## config.mk

```make
export PLATFORM = ihp-sg13g2
export DESIGN_NAME = lock_controller
export DESIGN_NICKNAME = d
export VERILOG_FILES = /design/src/rtl/lock_controller.sv
export SDC_FILE = /design/constraint.sdc
export NUM_CORES = 1
export LEC_CHECK = 0
export BUFFER_PORTS_ARGS = -buffer_cell sg13g2_buf_4
export CORE_MARGIN = 17
export CORE_UTILIZATION = 55
export DETAILED_ROUTE_END_ITERATION = 16
export GPL_ROUTABILITY_DRIVEN = 0
export PLACE_DENSITY = 0.84
export SYNTH_ARGS = -nofsm -noshare
export SYNTH_HDL_FRONTEND = slang
export SYNTH_SLANG_ARGS = --single-unit
```

## constraint.sdc

```tcl
create_clock -name clock -period 2.38 [get_ports clock]
set_input_delay 0.476 -clock clock [delete_from_list [all_inputs] [get_ports clock]]
set_output_delay 0.476 -clock clock [all_outputs]
set_load 0.1 [all_outputs]
```

## src/rtl/lock_controller.sv

```systemverilog
// ---------------------------------------------------------------------------
// lock_controller
//
// Six-digit BCD combination lock with a bounded number of consecutive failed
// attempts, a timed lockout, and in-field reprogramming of the code while the
// lock is open. Every output is driven straight from a flop, so each one
// reflects the inputs sampled on the previous rising edge.
//
// Ports
//   clock        in   single clock; all state changes on its rising edge
//   reset        in   synchronous, active-high; overrides every other input
//   digit_in     in   [3:0] entered digit, 0..9 legal, 10..15 treated as wrong
//   digit_valid  in   one-cycle strobe qualifying digit_in
//   relock       in   level; returns OPEN or FAIL to IDLE
//   prog_mode    in   level; in OPEN, a strobed digit starts code programming
//   unlocked     out  high while the lock is OPEN
//   locked_out   out  high while the lock is in LOCKOUT
//   fail_count   out  [2:0] consecutive failed attempts (never above MAX_FAILS)
//   digit_idx    out  [2:0] digits taken in the current entry/programming run
//   disp_digit   out  [3:0] last digit taken from digit_in
//   disp_mode    out  [2:0] 0 DIGIT, 1 OPEN, 2 CLOSED, 3 ERR, 4 LOCKED, 5 PROG
//   prog_err     out  one-cycle pulse when programming is aborted
// ---------------------------------------------------------------------------
module lock_controller #(
    parameter logic [23:0] DEFAULT_CODE   = 24'h211525,
    parameter int unsigned MAX_FAILS      = 3,
    parameter int unsigned LOCKOUT_CYCLES = 1000
) (
    input  logic       clock,
    input  logic       reset,
    input  logic [3:0] digit_in,
    input  logic       digit_valid,
    input  logic       relock,
    input  logic       prog_mode,
    output logic       unlocked,
    output logic       locked_out,
    output logic [2:0] fail_count,
    output logic [2:0] digit_idx,
    output logic [3:0] disp_digit,
    output logic [2:0] disp_mode,
    output logic       prog_err
);

    typedef enum logic [2:0] {
        S_IDLE    = 3'd0,
        S_ENTER   = 3'd1,
        S_OPEN    = 3'd2,
        S_FAIL    = 3'd3,
        S_LOCKOUT = 3'd4,
        S_PROG    = 3'd5
    } state_e;

    typedef enum logic [2:0] {
        DM_DIGIT  = 3'd0,
        DM_OPEN   = 3'd1,
        DM_CLOSED = 3'd2,
        DM_ERR    = 3'd3,
        DM_LOCKED = 3'd4,
        DM_PROG   = 3'd5
    } disp_e;

    localparam logic [2:0]  FAIL_LIMIT = 3'(MAX_FAILS);
    localparam logic [15:0] LOCK_LOAD  = 16'(LOCKOUT_CYCLES);
    localparam logic [2:0]  LAST_IDX   = 3'd5;

    // Digit 0 is the most significant nibble of a code word.
    function automatic logic [3:0] code_digit(input logic [23:0] code, input logic [2:0] idx);
        case (idx)
            3'd0:    code_digit = code[23:20];
            3'd1:    code_digit = code[19:16];
            3'd2:    code_digit = code[15:12];
            3'd3:    code_digit = code[11:8];
            3'd4:    code_digit = code[7:4];
            default: code_digit = code[3:0];
        endcase
    endfunction

    function automatic logic [23:0] put_digit(input logic [23:0] code, input logic [2:0] idx,
                                              input logic [3:0] d);
        put_digit = code;
        case (idx)
            3'd0:    put_digit[23:20] = d;
            3'd1:    put_digit[19:16] = d;
            3'd2:    put_digit[15:12] = d;
            3'd3:    put_digit[11:8]  = d;
            3'd4:    put_digit[7:4]   = d;
            default: put_digit[3:0]   = d;
        endcase
    endfunction

    state_e      state_q,      state_d;
    logic [23:0] code_q,       code_d;
    logic [23:0] shadow_q,     shadow_d;
    logic        mismatch_q,   mismatch_d;
    logic [2:0]  fail_count_q, fail_count_d;
    logic [2:0]  digit_idx_q,  digit_idx_d;
    logic [3:0]  disp_digit_q, disp_digit_d;
    disp_e       disp_mode_q,  disp_mode_d;
    logic        prog_err_q,   prog_err_d;
    logic        unlocked_q,   unlocked_d;
    logic        locked_q,     locked_d;
    logic [15:0] lock_cnt_q,   lock_cnt_d;

    logic       bad_digit;
    logic       digit_miss;
    logic [2:0] fail_next;

    // An out-of-range digit always counts as wrong, whatever the code holds.
    assign bad_digit  = (digit_in > 4'd9);
    assign digit_miss = bad_digit || (digit_in != code_digit(code_q, digit_idx_q));
    assign fail_next  = fail_count_q + 3'd1;

    // NOTE: every signal assigned in this block gets its default first, so no
    // path through the case statement can leave one unassigned and infer a latch.
    always_comb begin
        state_d      = state_q;
        code_d       = code_q;
        shadow_d     = shadow_q;
        mismatch_d   = mismatch_q;
        fail_count_d = fail_count_q;
        digit_idx_d  = digit_idx_q;
        disp_digit_d = disp_digit_q;
        disp_mode_d  = disp_mode_q;
        prog_err_d   = 1'b0;
        lock_cnt_d   = lock_cnt_q;

        case (state_q)
            S_IDLE: begin
                // Any strobe starts an attempt, even an illegal digit, so every
                // attempt is exactly six digits long.
                if (digit_valid) begin
                    state_d      = S_ENTER;
                    digit_idx_d  = 3'd1;
                    mismatch_d   = digit_miss;
                    disp_digit_d = digit_in;
                    disp_mode_d  = bad_digit ? DM_ERR : DM_DIGIT;
                end
            end

            S_ENTER: begin
                if (digit_valid) begin
                    disp_digit_d = digit_in;
                    if (digit_idx_q == LAST_IDX) begin
                        digit_idx_d = 3'd0;
                        if (!(mismatch_q || digit_miss)) begin
                            state_d      = S_OPEN;
                            fail_count_d = 3'd0;
                            disp_mode_d  = DM_OPEN;
                        end else begin
                            fail_count_d = fail_next;
                            if (fail_next == FAIL_LIMIT) begin
                                state_d     = S_LOCKOUT;
                                lock_cnt_d  = LOCK_LOAD;
                                disp_mode_d = DM_LOCKED;
                            end else begin
                                state_d     = S_FAIL;
                                disp_mode_d = DM_CLOSED;
                            end
                        end
                    end else begin
                        digit_idx_d = digit_idx_q + 3'd1;
                        mismatch_d  = mismatch_q || digit_miss;
                        disp_mode_d = bad_digit ? DM_ERR : DM_DIGIT;
                    end
                end
            end

            S_OPEN: begin
                if (relock) begin
                    state_d     = S_IDLE;
                    disp_mode_d = DM_DIGIT;
                end else if (prog_mode && digit_valid) begin
                    disp_digit_d = digit_in;
                    if (bad_digit) begin
                        // An illegal first digit aborts programming on the spot.
                        prog_err_d = 1'b1;
                    end else begin
                        state_d     = S_PROG;
                        digit_idx_d = 3'd1;
                        shadow_d    = put_digit(24'h0, 3'd0, digit_in);
                        disp_mode_d = DM_PROG;
                    end
                end
            end

            S_FAIL: begin
                if (relock) begin
                    state_d     = S_IDLE;
                    disp_mode_d = DM_DIGIT;
                end
            end

            S_LOCKOUT: begin
                // The counter holds LOCKOUT_CYCLES on the entry edge, so leaving
                // when it would reach zero gives exactly LOCKOUT_CYCLES cycles.
                lock_cnt_d = lock_cnt_q - 16'd1;
                if (lock_cnt_q <= 16'd1) begin
                    state_d      = S_IDLE;
                    lock_cnt_d   = 16'd0;
                    fail_count_d = 3'd0;
                    disp_mode_d  = DM_DIGIT;
                end
            end

            S_PROG: begin
                if (digit_valid) begin
                    disp_digit_d = digit_in;
                    if (bad_digit) begin
                        state_d     = S_OPEN;
                        digit_idx_d = 3'd0;
                        prog_err_d  = 1'b1;
                        disp_mode_d = DM_OPEN;
                    end else if (digit_idx_q == LAST_IDX) begin
                        // The live code only changes once all six digits are in.
                        code_d      = put_digit(shadow_q, digit_idx_q, digit_in);
                        state_d     = S_IDLE;
                        digit_idx_d = 3'd0;
                        disp_mode_d = DM_DIGIT;
                    end else begin
                        shadow_d    = put_digit(shadow_q, digit_idx_q, digit_in);
                        digit_idx_d = digit_idx_q + 3'd1;
                    end
                end
            end

            default: begin
                state_d = S_IDLE;
            end
        endcase

        unlocked_d = (state_d == S_OPEN);
        locked_d   = (state_d == S_LOCKOUT);
    end

    // NOTE: state uses non-blocking assignments so every flop samples the values
    // from before this edge, independent of statement order.
    always_ff @(posedge clock) begin
        if (reset) begin
            // NOTE: the code word is a register, not a RAM, and must come back
            // to DEFAULT_CODE on reset; the shadow is cleared too so no partial
            // programming survives.
            state_q      <= S_IDLE;
            code_q       <= DEFAULT_CODE;
            shadow_q     <= 24'h0;
            mismatch_q   <= 1'b0;
            fail_count_q <= 3'd0;
            digit_idx_q  <= 3'd0;
            disp_digit_q <= 4'd0;
            disp_mode_q  <= DM_DIGIT;
            prog_err_q   <= 1'b0;
            unlocked_q   <= 1'b0;
            locked_q     <= 1'b0;
            lock_cnt_q   <= 16'd0;
        end else begin
            state_q      <= state_d;
            code_q       <= code_d;
            shadow_q     <= shadow_d;
            mismatch_q   <= mismatch_d;
            fail_count_q <= fail_count_d;
            digit_idx_q  <= digit_idx_d;
            disp_digit_q <= disp_digit_d;
            disp_mode_q  <= disp_mode_d;
            prog_err_q   <= prog_err_d;
            unlocked_q   <= unlocked_d;
            locked_q     <= locked_d;
            lock_cnt_q   <= lock_cnt_d;
        end
    end

    assign unlocked   = unlocked_q;
    assign locked_out = locked_q;
    assign fail_count = fail_count_q;
    assign digit_idx  = digit_idx_q;
    assign disp_digit = disp_digit_q;
    assign disp_mode  = disp_mode_q;
    assign prog_err   = prog_err_q;

endmodule

```

## ihp-sg13g2_excerpts/config.mk

```make
# Excerpt of ihp-sg13g2/config.mk
# The design's config.mk overrides what is set with ?=.
export DONT_USE_CELLS += \
sg13g2_lgcp_1 \
sg13g2_sighold \
sg13g2_slgcp_1 \
sg13g2_dfrbp_2
export IO_PLACER_V ?= Metal2
export IO_PLACER_H ?= Metal3
export MIN_ROUTING_LAYER    ?= Metal2
export MAX_ROUTING_LAYER    ?= Metal5
```

## ihp-sg13g2_excerpts/tech.lef

```lef
# Excerpt of ihp-sg13g2/lef/sg13g2_tech.lef
LAYER Metal2
  TYPE ROUTING ;
  DIRECTION VERTICAL ;
  PITCH 0.48 ;
  WIDTH 0.20 ;
END Metal2
LAYER Metal3
  TYPE ROUTING ;
  DIRECTION HORIZONTAL ;
  PITCH 0.42 ;
  WIDTH 0.20 ;
END Metal3
LAYER Metal4
  TYPE ROUTING ;
  DIRECTION VERTICAL ;
  PITCH 0.48 ;
  WIDTH 0.20 ;
END Metal4
LAYER Metal5
  TYPE ROUTING ;
  DIRECTION HORIZONTAL ;
  PITCH 0.42 ;
  WIDTH 0.20 ;
END Metal5
# Excerpt of ihp-sg13g2/lef/sg13g2_stdcell.lef
SITE CoreSite
  CLASS CORE ;
  SIZE 0.48 BY 3.78 ;
END CoreSite
```

## ihp-sg13g2_excerpts/setRC.tcl

```tcl
# Excerpt of ihp-sg13g2/setRC.tcl
# Resistance in kohm and capacitance in pF, per um of wire. Final timing uses extracted values instead.
set_layer_rc -layer Metal2 -resistance 2.53519E-03 -capacitance 1.69121E-04
set_layer_rc -layer Metal3 -resistance 1.54329E-03 -capacitance 1.82832E-04
set_layer_rc -layer Metal4 -resistance 6.31424E-04 -capacitance 1.66454E-04
set_layer_rc -layer Metal5 -resistance 6.84051E-04 -capacitance 8.57431E-05
set_wire_rc -signal -resistance 2.07259E-03 -capacitance 1.73072E-04
set_wire_rc -clock -resistance 2.48603E-03 -capacitance 1.44812E-04
```

## ihp-sg13g2_excerpts/cells.lib

```liberty
/* Parts of the Liberty data used for synthesis and timing (excerpt, values as in the source).
   Cells: for some kinds of gate, the type with the most total area after synthesis of the first
   run. Some cells of the worst setup path after synthesis of the first run are included. Delay
   tables are given for some arcs of that path. Of an arc's conditions, only those that set its
   delay on the path are kept. Further tables are examples, with their first few index points only.
   Everything else is left out. */
/* ihp-sg13g2/lib/sg13g2_stdcell_typ_1p20V_25C.lib */
library (sg13g2_stdcell_typ_1p20V_25C) {
  delay_model : table_lookup;
  capacitive_load_unit (1,pf);
  leakage_power_unit : "1pW";
  time_unit : "1ns";
  voltage_unit : "1V";
  nom_temperature : 25;
  nom_voltage : 1.2;
  operating_conditions (sg13g2_stdcell_typ_1p20V_25C) {
    process : 1;
    temperature : 25;
    voltage : 1.2;
  }
  lu_table_template (TIMING_DELAY_7x7ds1) {
    variable_1 : input_net_transition;
    variable_2 : total_output_net_capacitance;
  }
  power_lut_template (passive_POWER_7x1ds1) {
    variable_1 : input_transition_time;
  }
  cell (sg13g2_a221oi_1) {
    area : 14.5152;
    pin (Y) {
      direction : "output";
      function : "!((A1*A2)+(B1*B2)+C1)";
      timing () {
        related_pin : "A2";
        timing_sense : negative_unate;
        timing_type : combinational;
        when : "(A1 * B1 * !B2 * !C1)";
        cell_rise (TIMING_DELAY_7x7ds1) {
          index_1 ("0.0186, 0.0966, 0.174, 0.3294, 0.6408, 1.263, 2.5074");
          index_2 ("0.001, 0.0234, 0.039, 0.0648, 0.108, 0.18, 0.3");
          values ( \
            "0.118621, 0.318279, 0.455509, 0.682144, 1.06126, 1.69295, 2.74547", \
            "0.148888, 0.349803, 0.48724, 0.714417, 1.09371, 1.72585, 2.77782", \
            "0.16945, 0.373222, 0.510878, 0.738071, 1.11769, 1.74922, 2.80309", \
            "0.200227, 0.415539, 0.554807, 0.782205, 1.16219, 1.79458, 2.84683", \
            "0.241427, 0.486626, 0.633852, 0.867223, 1.24912, 1.88153, 2.93511", \
            "0.2868, 0.592015, 0.759565, 1.01333, 1.41199, 2.05194, 3.10514", \
            "0.339234, 0.742133, 0.949066, 1.24206, 1.68704, 2.36914, 3.44898" \
          );
        }
      }
    }
    pin (A1) {
      direction : "input";
      capacitance : 0.00296655;
      rise_capacitance : 0.00294125;
      fall_capacitance : 0.00299185;
    }
    pin (A2) {
      direction : "input";
      capacitance : 0.00300247;
      rise_capacitance : 0.00305076;
      fall_capacitance : 0.00295419;
    }
    pin (B1) {
      direction : "input";
      capacitance : 0.00292453;
      rise_capacitance : 0.00291621;
      fall_capacitance : 0.00293285;
    }
    pin (B2) {
      direction : "input";
      capacitance : 0.00302059;
      rise_capacitance : 0.00308525;
      fall_capacitance : 0.00295594;
    }
    pin (C1) {
      direction : "input";
      capacitance : 0.0028559;
      rise_capacitance : 0.00293337;
      fall_capacitance : 0.00277843;
    }
  }
  cell (sg13g2_buf_16) {
    area : 45.36;
    pin (X) {
      direction : "output";
      function : "A";
      timing () {
        related_pin : "A";
        timing_sense : positive_unate;
        timing_type : combinational;
        cell_rise (TIMING_DELAY_7x7ds1) {
          index_1 ("0.0186, 0.0966, 0.174, 0.3294, 0.6408, 1.263, 2.5074");
          index_2 ("0.001, 0.3744, 0.624, 1.0368, 1.728, 2.88, 4.8");
          values ( \
            "0.0559696, 0.129942, 0.174003, 0.246122, 0.366899, 0.567565, 0.901839", \
            "0.09361, 0.168776, 0.212744, 0.284899, 0.405533, 0.606663, 0.940961", \
            "0.118026, 0.195208, 0.238981, 0.311206, 0.431669, 0.632459, 0.966917", \
            "0.153532, 0.234971, 0.278392, 0.350112, 0.470125, 0.670778, 1.00496", \
            "0.20233, 0.294003, 0.336776, 0.408536, 0.527923, 0.72739, 1.06152", \
            "0.267844, 0.375442, 0.419163, 0.490642, 0.60992, 0.808407, 1.14129", \
            "0.357741, 0.487835, 0.534002, 0.609052, 0.728364, 0.926306, 1.25873" \
          );
        }
      }
    }
    pin (A) {
      direction : "input";
      capacitance : 0.0170499;
      rise_capacitance : 0.0173358;
      fall_capacitance : 0.016764;
    }
  }
  cell (sg13g2_dfrbpq_1) {
    area : 48.9888;
    cell_leakage_power : 510.516;
    pin (Q) {
      direction : "output";
      function : "IQ";
      timing () {
        related_pin : "CLK";
        timing_sense : non_unate;
        timing_type : rising_edge;
        cell_rise (TIMING_DELAY_7x7ds1) {
          index_1 ("0.0186, 0.0966, 0.174, 0.3294, 0.6408, 1.263, 2.5074");
          index_2 ("0.001, 0.0234, 0.039, 0.0648, 0.108, 0.18, 0.3");
          values ( \
            "0.156312, 0.221556, 0.264872, 0.336742, 0.456284, 0.655461, 0.98727", \
            "0.193883, 0.259702, 0.303134, 0.374646, 0.494267, 0.693571, 1.02603", \
            "0.219552, 0.28525, 0.328671, 0.400172, 0.519756, 0.718981, 1.05283", \
            "0.258003, 0.323679, 0.367198, 0.438686, 0.558207, 0.75734, 1.0894", \
            "0.313349, 0.378983, 0.422406, 0.494019, 0.613563, 0.812697, 1.14462", \
            "0.389671, 0.455303, 0.498808, 0.570266, 0.689911, 0.889149, 1.22102", \
            "0.492522, 0.55849, 0.601935, 0.673454, 0.793027, 0.992345, 1.32417" \
          );
        }
      }
    }
    pin (CLK) {
      direction : "input";
      capacitance : 0.00276968;
      rise_capacitance : 0.00296935;
      fall_capacitance : 0.00253673;
      internal_power () {
        rise_power (passive_POWER_7x1ds1) {
          index_1 ("0.0186, 0.0966, 0.174");
          values ( \
            "0.0110468, 0.0106605, 0.0106869" \
          );
        }
      }
    }
    pin (D) {
      direction : "input";
      capacitance : 0.00141962;
      rise_capacitance : 0.00140953;
      fall_capacitance : 0.00142972;
    }
    pin (RESET_B) {
      direction : "input";
      capacitance : 0.00508666;
      rise_capacitance : 0.00509659;
      fall_capacitance : 0.00507838;
    }
    ff (IQ,IQN) {
      clear : "RESET_B'";
      clocked_on : "CLK";
      next_state : "D";
    }
  }
  cell (sg13g2_mux2_1) {
    area : 18.144;
    cell_leakage_power : 246.339;
    pin (X) {
      direction : "output";
      function : "(!S*A0)+(S*A1)";
    }
    pin (A0) {
      direction : "input";
      capacitance : 0.00278055;
      rise_capacitance : 0.00282301;
      fall_capacitance : 0.00273808;
    }
    pin (A1) {
      direction : "input";
      capacitance : 0.00288461;
      rise_capacitance : 0.0029269;
      fall_capacitance : 0.00284232;
    }
    pin (S) {
      direction : "input";
      capacitance : 0.00505031;
      rise_capacitance : 0.00509659;
      fall_capacitance : 0.00500403;
    }
  }
  cell (sg13g2_nand2_1) {
    area : 7.2576;
    cell_leakage_power : 81.2456;
    pin (Y) {
      direction : "output";
      function : "!(A*B)";
    }
    pin (A) {
      direction : "input";
      capacitance : 0.00288593;
      rise_capacitance : 0.00292764;
      fall_capacitance : 0.00284422;
    }
    pin (B) {
      direction : "input";
      capacitance : 0.00297812;
      rise_capacitance : 0.00309603;
      fall_capacitance : 0.0028602;
    }
  }
  cell (sg13g2_nor2_1) {
    area : 7.2576;
    cell_leakage_power : 82.9235;
    pin (Y) {
      direction : "output";
      function : "!(A+B)";
    }
    pin (A) {
      direction : "input";
      capacitance : 0.00304068;
      rise_capacitance : 0.00301218;
      fall_capacitance : 0.00306918;
    }
    pin (B) {
      direction : "input";
      capacitance : 0.00291906;
      rise_capacitance : 0.00299277;
      fall_capacitance : 0.00284534;
    }
  }
  cell (sg13g2_o21ai_1) {
    area : 9.072;
    cell_leakage_power : 126.64;
    pin (Y) {
      direction : "output";
      function : "!((A1+A2)*B1)";
    }
    pin (A1) {
      direction : "input";
      capacitance : 0.00337155;
      rise_capacitance : 0.00346418;
      fall_capacitance : 0.00327892;
    }
    pin (A2) {
      direction : "input";
      capacitance : 0.0033406;
      rise_capacitance : 0.00352754;
      fall_capacitance : 0.00315366;
    }
    pin (B1) {
      direction : "input";
      capacitance : 0.00320963;
      rise_capacitance : 0.00329962;
      fall_capacitance : 0.00311964;
    }
  }
}
```

Use of the excerpt's cells after synthesis of the first run
{"cell": "dfrbpq_1", "count": 84, "area_um2": 4115.1}
{"cell": "mux2_1", "count": 35, "area_um2": 635.0}
{"cell": "nor2_1", "count": 81, "area_um2": 587.9}
{"cell": "o21ai_1", "count": 41, "area_um2": 372.0}
{"cell": "nand2_1", "count": 43, "area_um2": 312.1}
{"cell": "a221oi_1", "count": 12, "area_um2": 174.2}
{"cell": "buf_16", "count": 2, "area_um2": 90.7}
{"cell": "other types (31)", "count": 262, "area_um2": 2608.2}
{"cell": "total", "count": 560, "area_um2": 8895.1}

Slew, load and delay along the worst setup path after synthesis of the first run
Ideal clock, no wire load.
{"block": "synth_launch", "path_type": "reg2reg", "launch_clk_at_ns": 0.0000}
{"cell": "dfrbpq_1", "arc": "CLK to Q", "edge_in_out": "rise to rise", "in_slew_ns": 0.0000, "fanout": 2, "load_cap_pF": 0.1173, "arc_delay_ns": 0.4730, "out_arrival_ns": 0.4730}
{"cell": "buf_16", "arc": "A to X", "edge_in_out": "rise to rise", "in_slew_ns": 0.4798, "fanout": 6, "load_cap_pF": 0.0405, "arc_delay_ns": 0.1862, "out_arrival_ns": 0.6593}
{"cell": "nor2_2", "arc": "B to Y", "edge_in_out": "rise to fall", "in_slew_ns": 0.0441, "fanout": 3, "load_cap_pF": 0.0133, "arc_delay_ns": 0.0450, "out_arrival_ns": 0.7042}
{"cell": "mux2_1", "arc": "S to X", "edge_in_out": "fall to fall", "in_slew_ns": 0.1043, "fanout": 1, "load_cap_pF": 0.0030, "arc_delay_ns": 0.1467, "out_arrival_ns": 0.8509}
{"cell": "a221oi_1", "arc": "A2 to Y", "edge_in_out": "fall to rise", "in_slew_ns": 0.0353, "fanout": 1, "load_cap_pF": 0.0051, "arc_delay_ns": 0.1617, "out_arrival_ns": 1.0126}
{"cell": "mux2_1", "arc": "S to X", "edge_in_out": "rise to fall", "in_slew_ns": 0.1338, "fanout": 2, "load_cap_pF": 0.0082, "arc_delay_ns": 0.2034, "out_arrival_ns": 1.2160}
{"cell": "nor4_2", "arc": "B to Y", "edge_in_out": "fall to rise", "in_slew_ns": 0.0508, "fanout": 5, "load_cap_pF": 0.0183, "arc_delay_ns": 0.2210, "out_arrival_ns": 1.4370}
{"cell": "a21oi_2", "arc": "A2 to Y", "edge_in_out": "rise to fall", "in_slew_ns": 0.2156, "fanout": 9, "load_cap_pF": 0.0319, "arc_delay_ns": 0.1800, "out_arrival_ns": 1.6170}
{"cell": "nor4_2", "arc": "C to Y", "edge_in_out": "fall to rise", "in_slew_ns": 0.1294, "fanout": 1, "load_cap_pF": 0.0014, "arc_delay_ns": 0.1244, "out_arrival_ns": 1.7414}
{"block": "synth_path_end", "arrival_time_ns": 1.7414, "required_ns": 2.2430, "setup_slack_ns": 0.5016}

==> results.tsv, run 1 <==
metric	value	unit
outcome	finished with violations	
violated checks	max-fanout violations	
Worst-path clk slew	0.04	ns
area of the die	26000	µm²
FF-to-FF setup slack	0.31	ns
worst hold path depth	2	
DRC viols	0	
post-DP HPWL	12700	µm
Root Buffer	buf_4	
pwr/cell area	294	nW/µm²
CP startpoint kind	flop	
largest net degree at the start of global routing	17	
WL/cell	23.7	µm
skew final	0.00335	ns
largest area contributor in the netlist	dfrbpq_1	
CTS tree	built	
number of antenna violations at the first check in global routing	0	
synth unique cells	38	
Slew Viols, Final	0	
max-fanout violation count	1	
Post-CTS Setup Bufs	0	
Initial Util	0.563	
total negative slack	0	ns
post-synth top area share	0.463	
relative slew slack	0.843	
CTS resizes	0	
first-pass GRT wire length	27100	µm
antenna-violating nets left	0	
warnings from Yosys	1	
hold_buf cts	0	
Max-cap violations	0	
DRT Pass-1 Iters	5	
Die Y	161	µm
unrepaired setup endpoints after global routing	no	
Area contributors post-synth	dfrbpq_1 (46%), mux2_1 (7.1%), nor2_1 (6.6%)	
GRT Overall Usage	0.0891	
Top Ports	25	
Crit Path Class	reg2reg	
clock sinks	84	
period utilization	0.872	
via/cell ratio	6.20	
FF-to-FF Start	digit_idx[1]	
Syn Inst Count	560	
Antenna Cells	0	
Post-Synthesis Cell Area	8900	µm²
total grt overflow	0	
Clock Tree Buf Depth	2	
share of layout cells above drive strength 1	0.0831	
Die Wd	161	µm
Row Count	33	
Setup Viol. Count Final	0	
worst reg2reg path endpoint	lock_cnt_q[11]	
fmax	482	MHz
CP arrival	2.28	ns
Seq/Total Area, Yosys	0.463	
final hold vios	0	
Yosys reg bits	84	
most frequent cells in the layout	dfrbpq_1 (84), tiehi (84), nor2_1 (81), buf_1 (45), nand2_1 (43)	
routed wire length	16500	µm
Hold Path Origin	lock_cnt_q[15]	
crit path max fanout	8	
Buffers on Ports	24	
number of tapcells	0	
vias in the first global route	4348	
CP endpoint kind	flop	
total vias in the final route	4330	
Pleak	402	nW
fillcell total	803	
Final min period	2.07	ns
Max IR drop VDD	9.21	mV
synthesized area per cell	15.9	µm²
Starting DRT DRC Count	262	
CP required	2.58	ns
nets	697	
FF-to-FF path depth	10	
final hold slack	0.303	ns
class of the worst hold path	reg2reg	
Slew @ Worst Pin	0.394	ns
cts bufs inserted	17	
hold endpoint	lock_cnt_q[15]	
worst skew pair latency	0.34	ns
core area	15800	µm²
Area Overhead vs Synth	14.3	%
H-tree depth	4	
layer usage:
metal,global-route usage,wire length (µm),up-vias,share of wire
Metal2,0.222,8250,1962,0.50
Metal3,0.141,7330,178,0.44
Metal1,-,-,2184,-
Metal5,0,17,-,0.0010
Metal4,0.00314,926,6,0.056
where the power goes:
part | internal, mW | total, mW | switching (mW)
Clock | 0.522 | 0.903 | 0.381
Combinational | 0.0566 | 0.175 | 0.118
Sequential | 1.90 | 1.91 | 0.00790
worst max-delay path: stages, from the launching register on:
cell      delay, ns
dfrbpq_1       0.23
buf_1          0.19
buf_1          0.20
nor2b_2        0.17
a221oi_1       0.12
o21ai_1        0.15
xor2_1         0.13
nor4_2         0.31
a21oi_2        0.14
buf_1          0.17
o21ai_1        0.12
kinds of logic after synthesis:
group                  synth area share
AND/OR/NAND/NOR                   0.258
AO/OA/AOI/OAI                     0.133
flip-flops                        0.463
buffers and inverters            0.0634
multiplexers                     0.0714
XOR/XNOR                         0.0114
other                          0.000816
synth_stat cells (all sizes together):
library cell and instances:
nor2 85, inv 17, and2 13, or4 2
nand3b 11, nor2b 19, or3 3, nor3 31
nand2b 13, a21o 2, and3 7, or2 8
nor4 9, nand4 3, a221oi 12, xnor2 2
tiehi 1, mux2 35, dfrbpq 84, buf 44
a21oi 36, a22oi 25, nand3 6, xor2 5
nand2 44, and4 2, o21ai 41
metrics by stage:
stage,setup WS (ns),power [mW],instances,utilization,cell area [µm²]
after floorplan,0.502,2.06,643,-,9500
after detailed placement,0.368,2.10,669,0.614,9710
after CTS,0.343,3.00,698,0.643,10200
after global routing,0.137,3.07,698,0.643,10200
after global placement,0.502,2.09,669,0.614,9710
final,0.305,2.99,698,0.643,10200
area by class of cell:
class                   instances  area [µm²]  area share
clock buffers                  17         392      0.0385
clock inverters                12        65.3     0.00642
inverters                      17        94.3     0.00928
multi-input cells             414        4210       0.414
flip-flops and latches         84        4120       0.405
tie cells                      84         610      0.0599
repair buffers                 70         684      0.0673
worst max path at each step:
stage          cells after the start         start              to
5_1_grt                           10  digit_idx[1]  lock_cnt_q[11]
6_report                          10  digit_idx[1]  lock_cnt_q[11]
3_5_place_dp                      10  digit_idx[1]  lock_cnt_q[11]
3_3_place_gp                      10  digit_idx[1]  lock_cnt_q[10]
2_1_floorplan                      8  digit_idx[1]  lock_cnt_q[15]
4_1_cts                           10  digit_idx[1]  lock_cnt_q[11]
registers in the layout (all words and copies together) (netlist names):
| name | cells |
|---|---|
| disp_digit | 4 |
| lock_cnt_q | 16 |
| state_q | 3 |
| shadow_q | 24 |
| locked_out | 1 |
| prog_err | 1 |
| unlocked | 1 |
| disp_mode | 3 |
| code_q | 24 |
| digit_idx | 3 |
| mismatch_q | 1 |
| fail_count | 3 |
(Power assumes the default switching activity.)
==> inputs of run 2 (changes only) <==
ABC_AREA = 1   (was not set)
==> results.tsv, run 2 <==
metric	value	unit	change
slowest stage cell, crit path	dfrbpq_1		
cts bufs inserted	17		unchanged
Antenna Cells	0		unchanged
routed wire length	16100	µm	-2.5%
unrepaired setup endpoints after global routing	no		
first-pass GRT wire length	26900	µm	-0.56%
setup slack at placement	0.424	ns	+0.0558 ns
relative slew slack	0.856		+0.0134
Die Wd	160	µm	-0.91%
most numerous cell in the Yosys netlist	a21oi_1		
largest net degree at the start of global routing	17		unchanged
post-synth top area share	0.473		+0.0108
Syn Inst Count	628		+12%
Top Ports	25		unchanged
DP Area	9560	µm²	-1.6%
final hold slack	0.288	ns	-0.0150 ns
pwr/cell area	300	nW/µm²	+2.3%
Pleak	371	nW	-7.7%
number of antenna violations at the first check in global routing	0		unchanged
fillcell total	761		-5.2%
skew final	0.00757	ns	+0.00422 ns
Root Buffer	buf_4		
Crit Path Class	reg2reg		
max-fanout violation count	1		unchanged
crit path max fanout	8		unchanged
top_reg_cell synth	dfrbpq_1		
total negative slack	0	ns	unchanged
CTS tree	built		
Post-Synthesis Cell Area	8690	µm²	-2.3%
DRC viols	0		unchanged
Slew @ Worst Pin	0.360	ns	-0.0337 ns
number of tapcells	0		unchanged
Starting DRT DRC Count	315		+20%
WL/cell	20.8	µm	-12%
final hold vios	0		unchanged
violated checks	max-fanout violations		
CP arrival	2.22	ns	-0.06 ns
Post-CTS Setup Bufs	0		unchanged
CP endpoint kind	flop		
Max IR drop VDD	4.32	mV	-53%
Area contributors post-synth	dfrbpq_1 (47%), a21oi_1 (10%), o21ai_1 (7.1%)		
CP startpoint kind	flop		
CP required	2.58	ns	about the same
total grt overflow	0		unchanged
Area Overhead vs Synth	15.2	%	
outcome	finished with violations		
Setup Viol. Count Final	0		unchanged
synthesized area per cell	13.8	µm²	-13%
Seq/Total Area, Yosys	0.473		+0.0108
Max-cap violations	0		unchanged
Crit path max-delay family	simple AND/OR/NAND/NOR gates		
period utilization	0.849		-0.0227
Buffers on Ports	24		unchanged
Final WS setup	0.359	ns	+0.0539 ns
DP Cell Count	745		+11%
worst skew pair latency	0.34	ns	about the same
Clock Tree Buf Depth	2		unchanged
Post-Layout Inst Area	10000	µm²	-1.5%
clock sinks	84		unchanged
hold_buf cts	0		unchanged
vias in the first global route	4461		+2.6%
share of layout cells above drive strength 1	0.0827		-0.000407
worst path buffer plus inverter count	2		-1
via/cell ratio	5.77		-7.0%
leading cell type in the layout, fill and taps excluded	a21oi_1		
total vias in the final route	4464		+3.1%
CTS resizes	0		unchanged
Post-synth top cells	a21oi_1 (98), dfrbpq_1 (84), nand2_1 (82), inv_1 (74), nor2_1 (71)		
GRT Overall Usage	0.0892		about the same
synth unique cells	30		-21%
final std cells w/o fill	774		+11%
CP max stage delay	0.22	ns	-0.09 ns
warnings from Yosys	1		unchanged
Slew Viols, Final	0		unchanged
most frequent cells in the layout	a21oi_1 (98), inv_1 (86), dfrbpq_1 (84), tiehi (84), nand2_1 (82)		
cell mode on critical path	nand2_1		
Final min period	2.02	ns	-0.0539 ns
antenna-violating nets left	0		unchanged
DRT Pass-1 Iters	4		-1
Initial Util	0.574		+0.0108
core area	15200	µm²	-4.1%
area of the die	25500	µm²	-1.8%
fmax	495	MHz	+2.7%
Die Y	160	µm	-0.91%
Worst-path clk slew	0.04	ns	about the same
largest area contributor in the netlist	dfrbpq_1		
H-tree depth	4		unchanged
nets	773		+11%
Largest regs	code_q x24, shadow_q x24, lock_cnt_q x16		
Yosys reg bits	84		unchanged
CP cell instances	buf_1, nand2_1, nor2_2, nand2_1, nand2_1, nor2_1, nand2_1, nand2_1, nand2_1, nor2b_2, nand3_1, nand3_1, buf_1, nand3_1, a21oi_1		
post-DP HPWL	12300	µm	-2.6%
class of the worst hold path	reg2reg		
Row Count	32		-3.0%
run 2: cell families (layout without fill, tap and decap cells):
kind of cell | Yosys count | after routing | synth area share
simple gates | 249 | 249 | 0.234
other cells | 1 | 84 | 0.000835
compound gates | 173 | 173 | 0.183
xor+xnor | 5 | 5 | 0.00835
flops | 84 | 84 | 0.473
buf+inv | 116 | 179 | 0.100
run 2: layout make-up:
type	instances	area [µm²]	area share
sequential	84	4120	0.411
multi-input combinational	427	3700	0.369
timing repair buffer	69	677	0.0676
tie	84	610	0.0609
inverter	81	461	0.0460
clock buffer	17	392	0.0391
clock inverter	12	65.3	0.00652
run 2: worst min-delay path, cell delays in order (launching register included):
cell      delay, ns
dfrbpq_1       0.18
inv_1          0.03
a21oi_1        0.05
run 2: where the power goes:
group          internal [mW]  switching, mW
clock                  0.522          0.383
sequential              1.90        0.00591
combinational         0.0528          0.141
run 2: worst paths after layout:
check,startpoint,end,slack (ns),cells past startpoint
max,digit_idx[0],lock_cnt_q[14],0.36,15
max reg2reg,digit_idx[0],lock_cnt_q[14],0.36,15
min,code_q[6],code_q[6],0.29,2
min reg2reg,code_q[6],code_q[6],0.29,2
run 2: layer usage:
metal   vias to the layer above  wire (µm)  global-route usage
Metal1                     2313          -                   -
Metal2                     1988       8260               0.229
Metal3                      163       6960               0.135
Metal4                        0        883             0.00443
Metal5                        -          0                   0
run 2: per-stage QoR:
stage,utilization,power (mW)
2_1_floorplan,-,2.07
3_3_place_gp,0.631,2.12
3_5_place_dp,0.631,2.12
4_1_cts,0.661,3.02
5_1_grt,0.661,3.10
6_report,0.661,3.01
==> inputs of run 3 (changes only) <==
clock period = 2 ns   (was 2.38 ns; I/O delays follow)
==> results.tsv, run 3 (synthesized netlist as in run 2, its figures left out) <==
metric	value	unit	change
outcome	finished with violations		
violated checks	max-fanout violations		
number of antenna violations at the first check in global routing	0		unchanged
Root Buffer	buf_4		
CP startpoint kind	flop		
nets	782		+1.2%
worst skew pair latency	0.34	ns	about the same
total grt overflow	0		unchanged
FF-to-FF path depth	15		unchanged
Die Wd	160	µm	unchanged
pwr/cell area	355	nW/µm²	+18%
FF-to-FF setup slack	0.20	ns	-0.16 ns
core area	15200	µm²	unchanged
Top Ports	25		unchanged
routed length on Metal3	7050	µm	+1.2%
Antenna Cells	0		unchanged
number of tapcells	0		unchanged
CP cell instances	buf_1, nor2_2, nor2_2, nand2_1, nor2b_1, nand2_1, nand2_1, nand3_1, nor2b_2, nand3_1, nand3_1, buf_4, buf_2, nand3_1, a21oi_1		
Pleak	367	nW	-1.0%
Clock Tree Buf Depth	2		unchanged
Initial Util	0.574		unchanged
cts bufs inserted	17		unchanged
CTS tree	built		
clock sinks	84		unchanged
worst reg2reg path endpoint	lock_cnt_q[14]		
Crit path max-delay family	simple AND/OR/NAND/NOR gates		
area of the die	25500	µm²	unchanged
CP arrival	2.00	ns	-0.22 ns
Worst-path clk slew	0.03	ns	about the same
CP endpoint kind	flop		
Die Y	160	µm	unchanged
Slew Viols, Final	0		unchanged
setup slack at placement	0.197	ns	-0.226 ns
H-tree depth	4		unchanged
fmax	556	MHz	+12%
Largest regs	code_q x24, shadow_q x24, lock_cnt_q x16		
CP required	2.20	ns	-0.38 ns
unrepaired setup endpoints after global routing	no		
class of the worst hold path	in2reg		
GRT Overall Usage	0.0899		+0.000693
hold endpoint	lock_cnt_q[13]		
vias in the first global route	4374		-2.0%
Hold Path Origin	reset		
crit path max fanout	8		unchanged
slowest stage cell, crit path	dfrbpq_1		
Crit Path Class	reg2reg		
most frequent cells in the layout	a21oi_1 (98), inv_1 (86), tiehi (84), dfrbpq_1 (83), nand2_1 (82)		
Area Overhead vs Synth	16.2	%	
Final WS setup	0.203	ns	-0.157 ns
Final min period	1.80	ns	-0.223 ns
Starting DRT DRC Count	275		-13%
Slew @ Worst Pin	0.327	ns	-0.0330 ns
routed wire length	16300	µm	+1.5%
max-fanout violation count	1		unchanged
share of layout cells above drive strength 1	0.0856		+0.00288
Metal4 routed WL	705	µm	-20%
Setup Viol. Count Final	0		unchanged
cell mode on critical path	nand3_1		
skew final	0.00810	ns	+0.000529 ns
FF-to-FF Start	digit_idx[1]		
Row Count	32		unchanged
DRT Pass-1 Iters	4		unchanged
first-pass GRT wire length	27000	µm	+0.38%
Metal2 Routed Length	8580	µm	+3.9%
worst path buffer plus inverter count	3		+1
relative slew slack	0.870		+0.0132
Util after Layout	0.666		+0.00539
DRC viols	0		unchanged
Max-cap violations	0		unchanged
fillcell total	754		-0.92%
worst hold path depth	2		unchanged
multi-input logic area	3710	µm²	+0.20%
register area	4120	µm²	about the same
period utilization	0.899		+0.0496
largest net degree at the start of global routing	17		unchanged
final hold vios	0		unchanged
Max IR drop VDD	12.0	mV	+180%
WL/cell	20.9	µm	+0.32%
total vias in the final route	4549		+1.9%
Buffers on Ports	24		unchanged
CP max stage delay	0.21	ns	about the same
total negative slack	0	ns	unchanged
post-DP HPWL	12700	µm	+2.6%
leading cell type in the layout, fill and taps excluded	a21oi_1		
via/cell ratio	5.81		+0.73%
hold_buf cts	0		unchanged
antenna-violating nets left	0		unchanged
run 3: cell types whose count changed in the layout (fill, tap and decap cells not counted), sizes merged:
cell	before	now
buf	86	95
run 3: timing repair:
action | in CTS | in global routing
endpoints found under the setup margin | 0 | 10
setup buffers | 0 | 1
gates resized for setup | 0 | 3
run 3: how the worst max path moves through the flow:
stage	slack, ns	cells after the start	endpoint	startpoint
finish	0.20	15	lock_cnt_q[14]	digit_idx[1]
global route	0.04	15	lock_cnt_q[14]	digit_idx[1]
CTS	0.09	13	lock_cnt_q[14]	digit_idx[2]
detailed placement	0.20	13	lock_cnt_q[14]	digit_idx[2]
global placement	0.31	13	lock_cnt_q[10]	digit_idx[2]
floorplan	0.17	17	lock_cnt_q[3]	digit_idx[2]
run 3: cell type report:
class / instances / area share
timing repair buffer: 78 / 0.0742
tie: 84 / 0.0604
multi-input combinational: 427 / 0.367
sequential: 84 / 0.408
inverter: 81 / 0.0456
clock buffer: 17 / 0.0388
clock inverter: 12 / 0.00647
run 3: per-stage QoR:
step / std cells / area (µm²) / total power, mW / hold slack (ns)
6_report: 783 / 10100 / 3.58 / 0.224
5_1_grt: 783 / 10100 / 3.69 / 0.186
4_1_cts: 782 / 10100 / 3.60 / 0.205
3_5_place_dp: 753 / 9620 / 2.52 / 0.284
3_3_place_gp: 753 / 9620 / 2.52 / 0.266
2_1_floorplan: 711 / 9300 / 2.47 / 0.254
run 3: layer usage:
| metal | share of wire | vias to the layer above | GRT usage |
|---|---|---|---|
| Metal5 | 0.00073 | - | 0 |
| Metal4 | 0.043 | 2 | 0.00212 |
| Metal3 | 0.43 | 153 | 0.137 |
| Metal2 | 0.52 | 2048 | 0.232 |
| Metal1 | - | 2346 | - |
run 3: power breakdown:
part	internal, mW	total, mW	switching [mW]
Combinational	0.0641	0.232	0.168
Clock	0.621	1.08	0.454
Sequential	2.27	2.27	0.00831
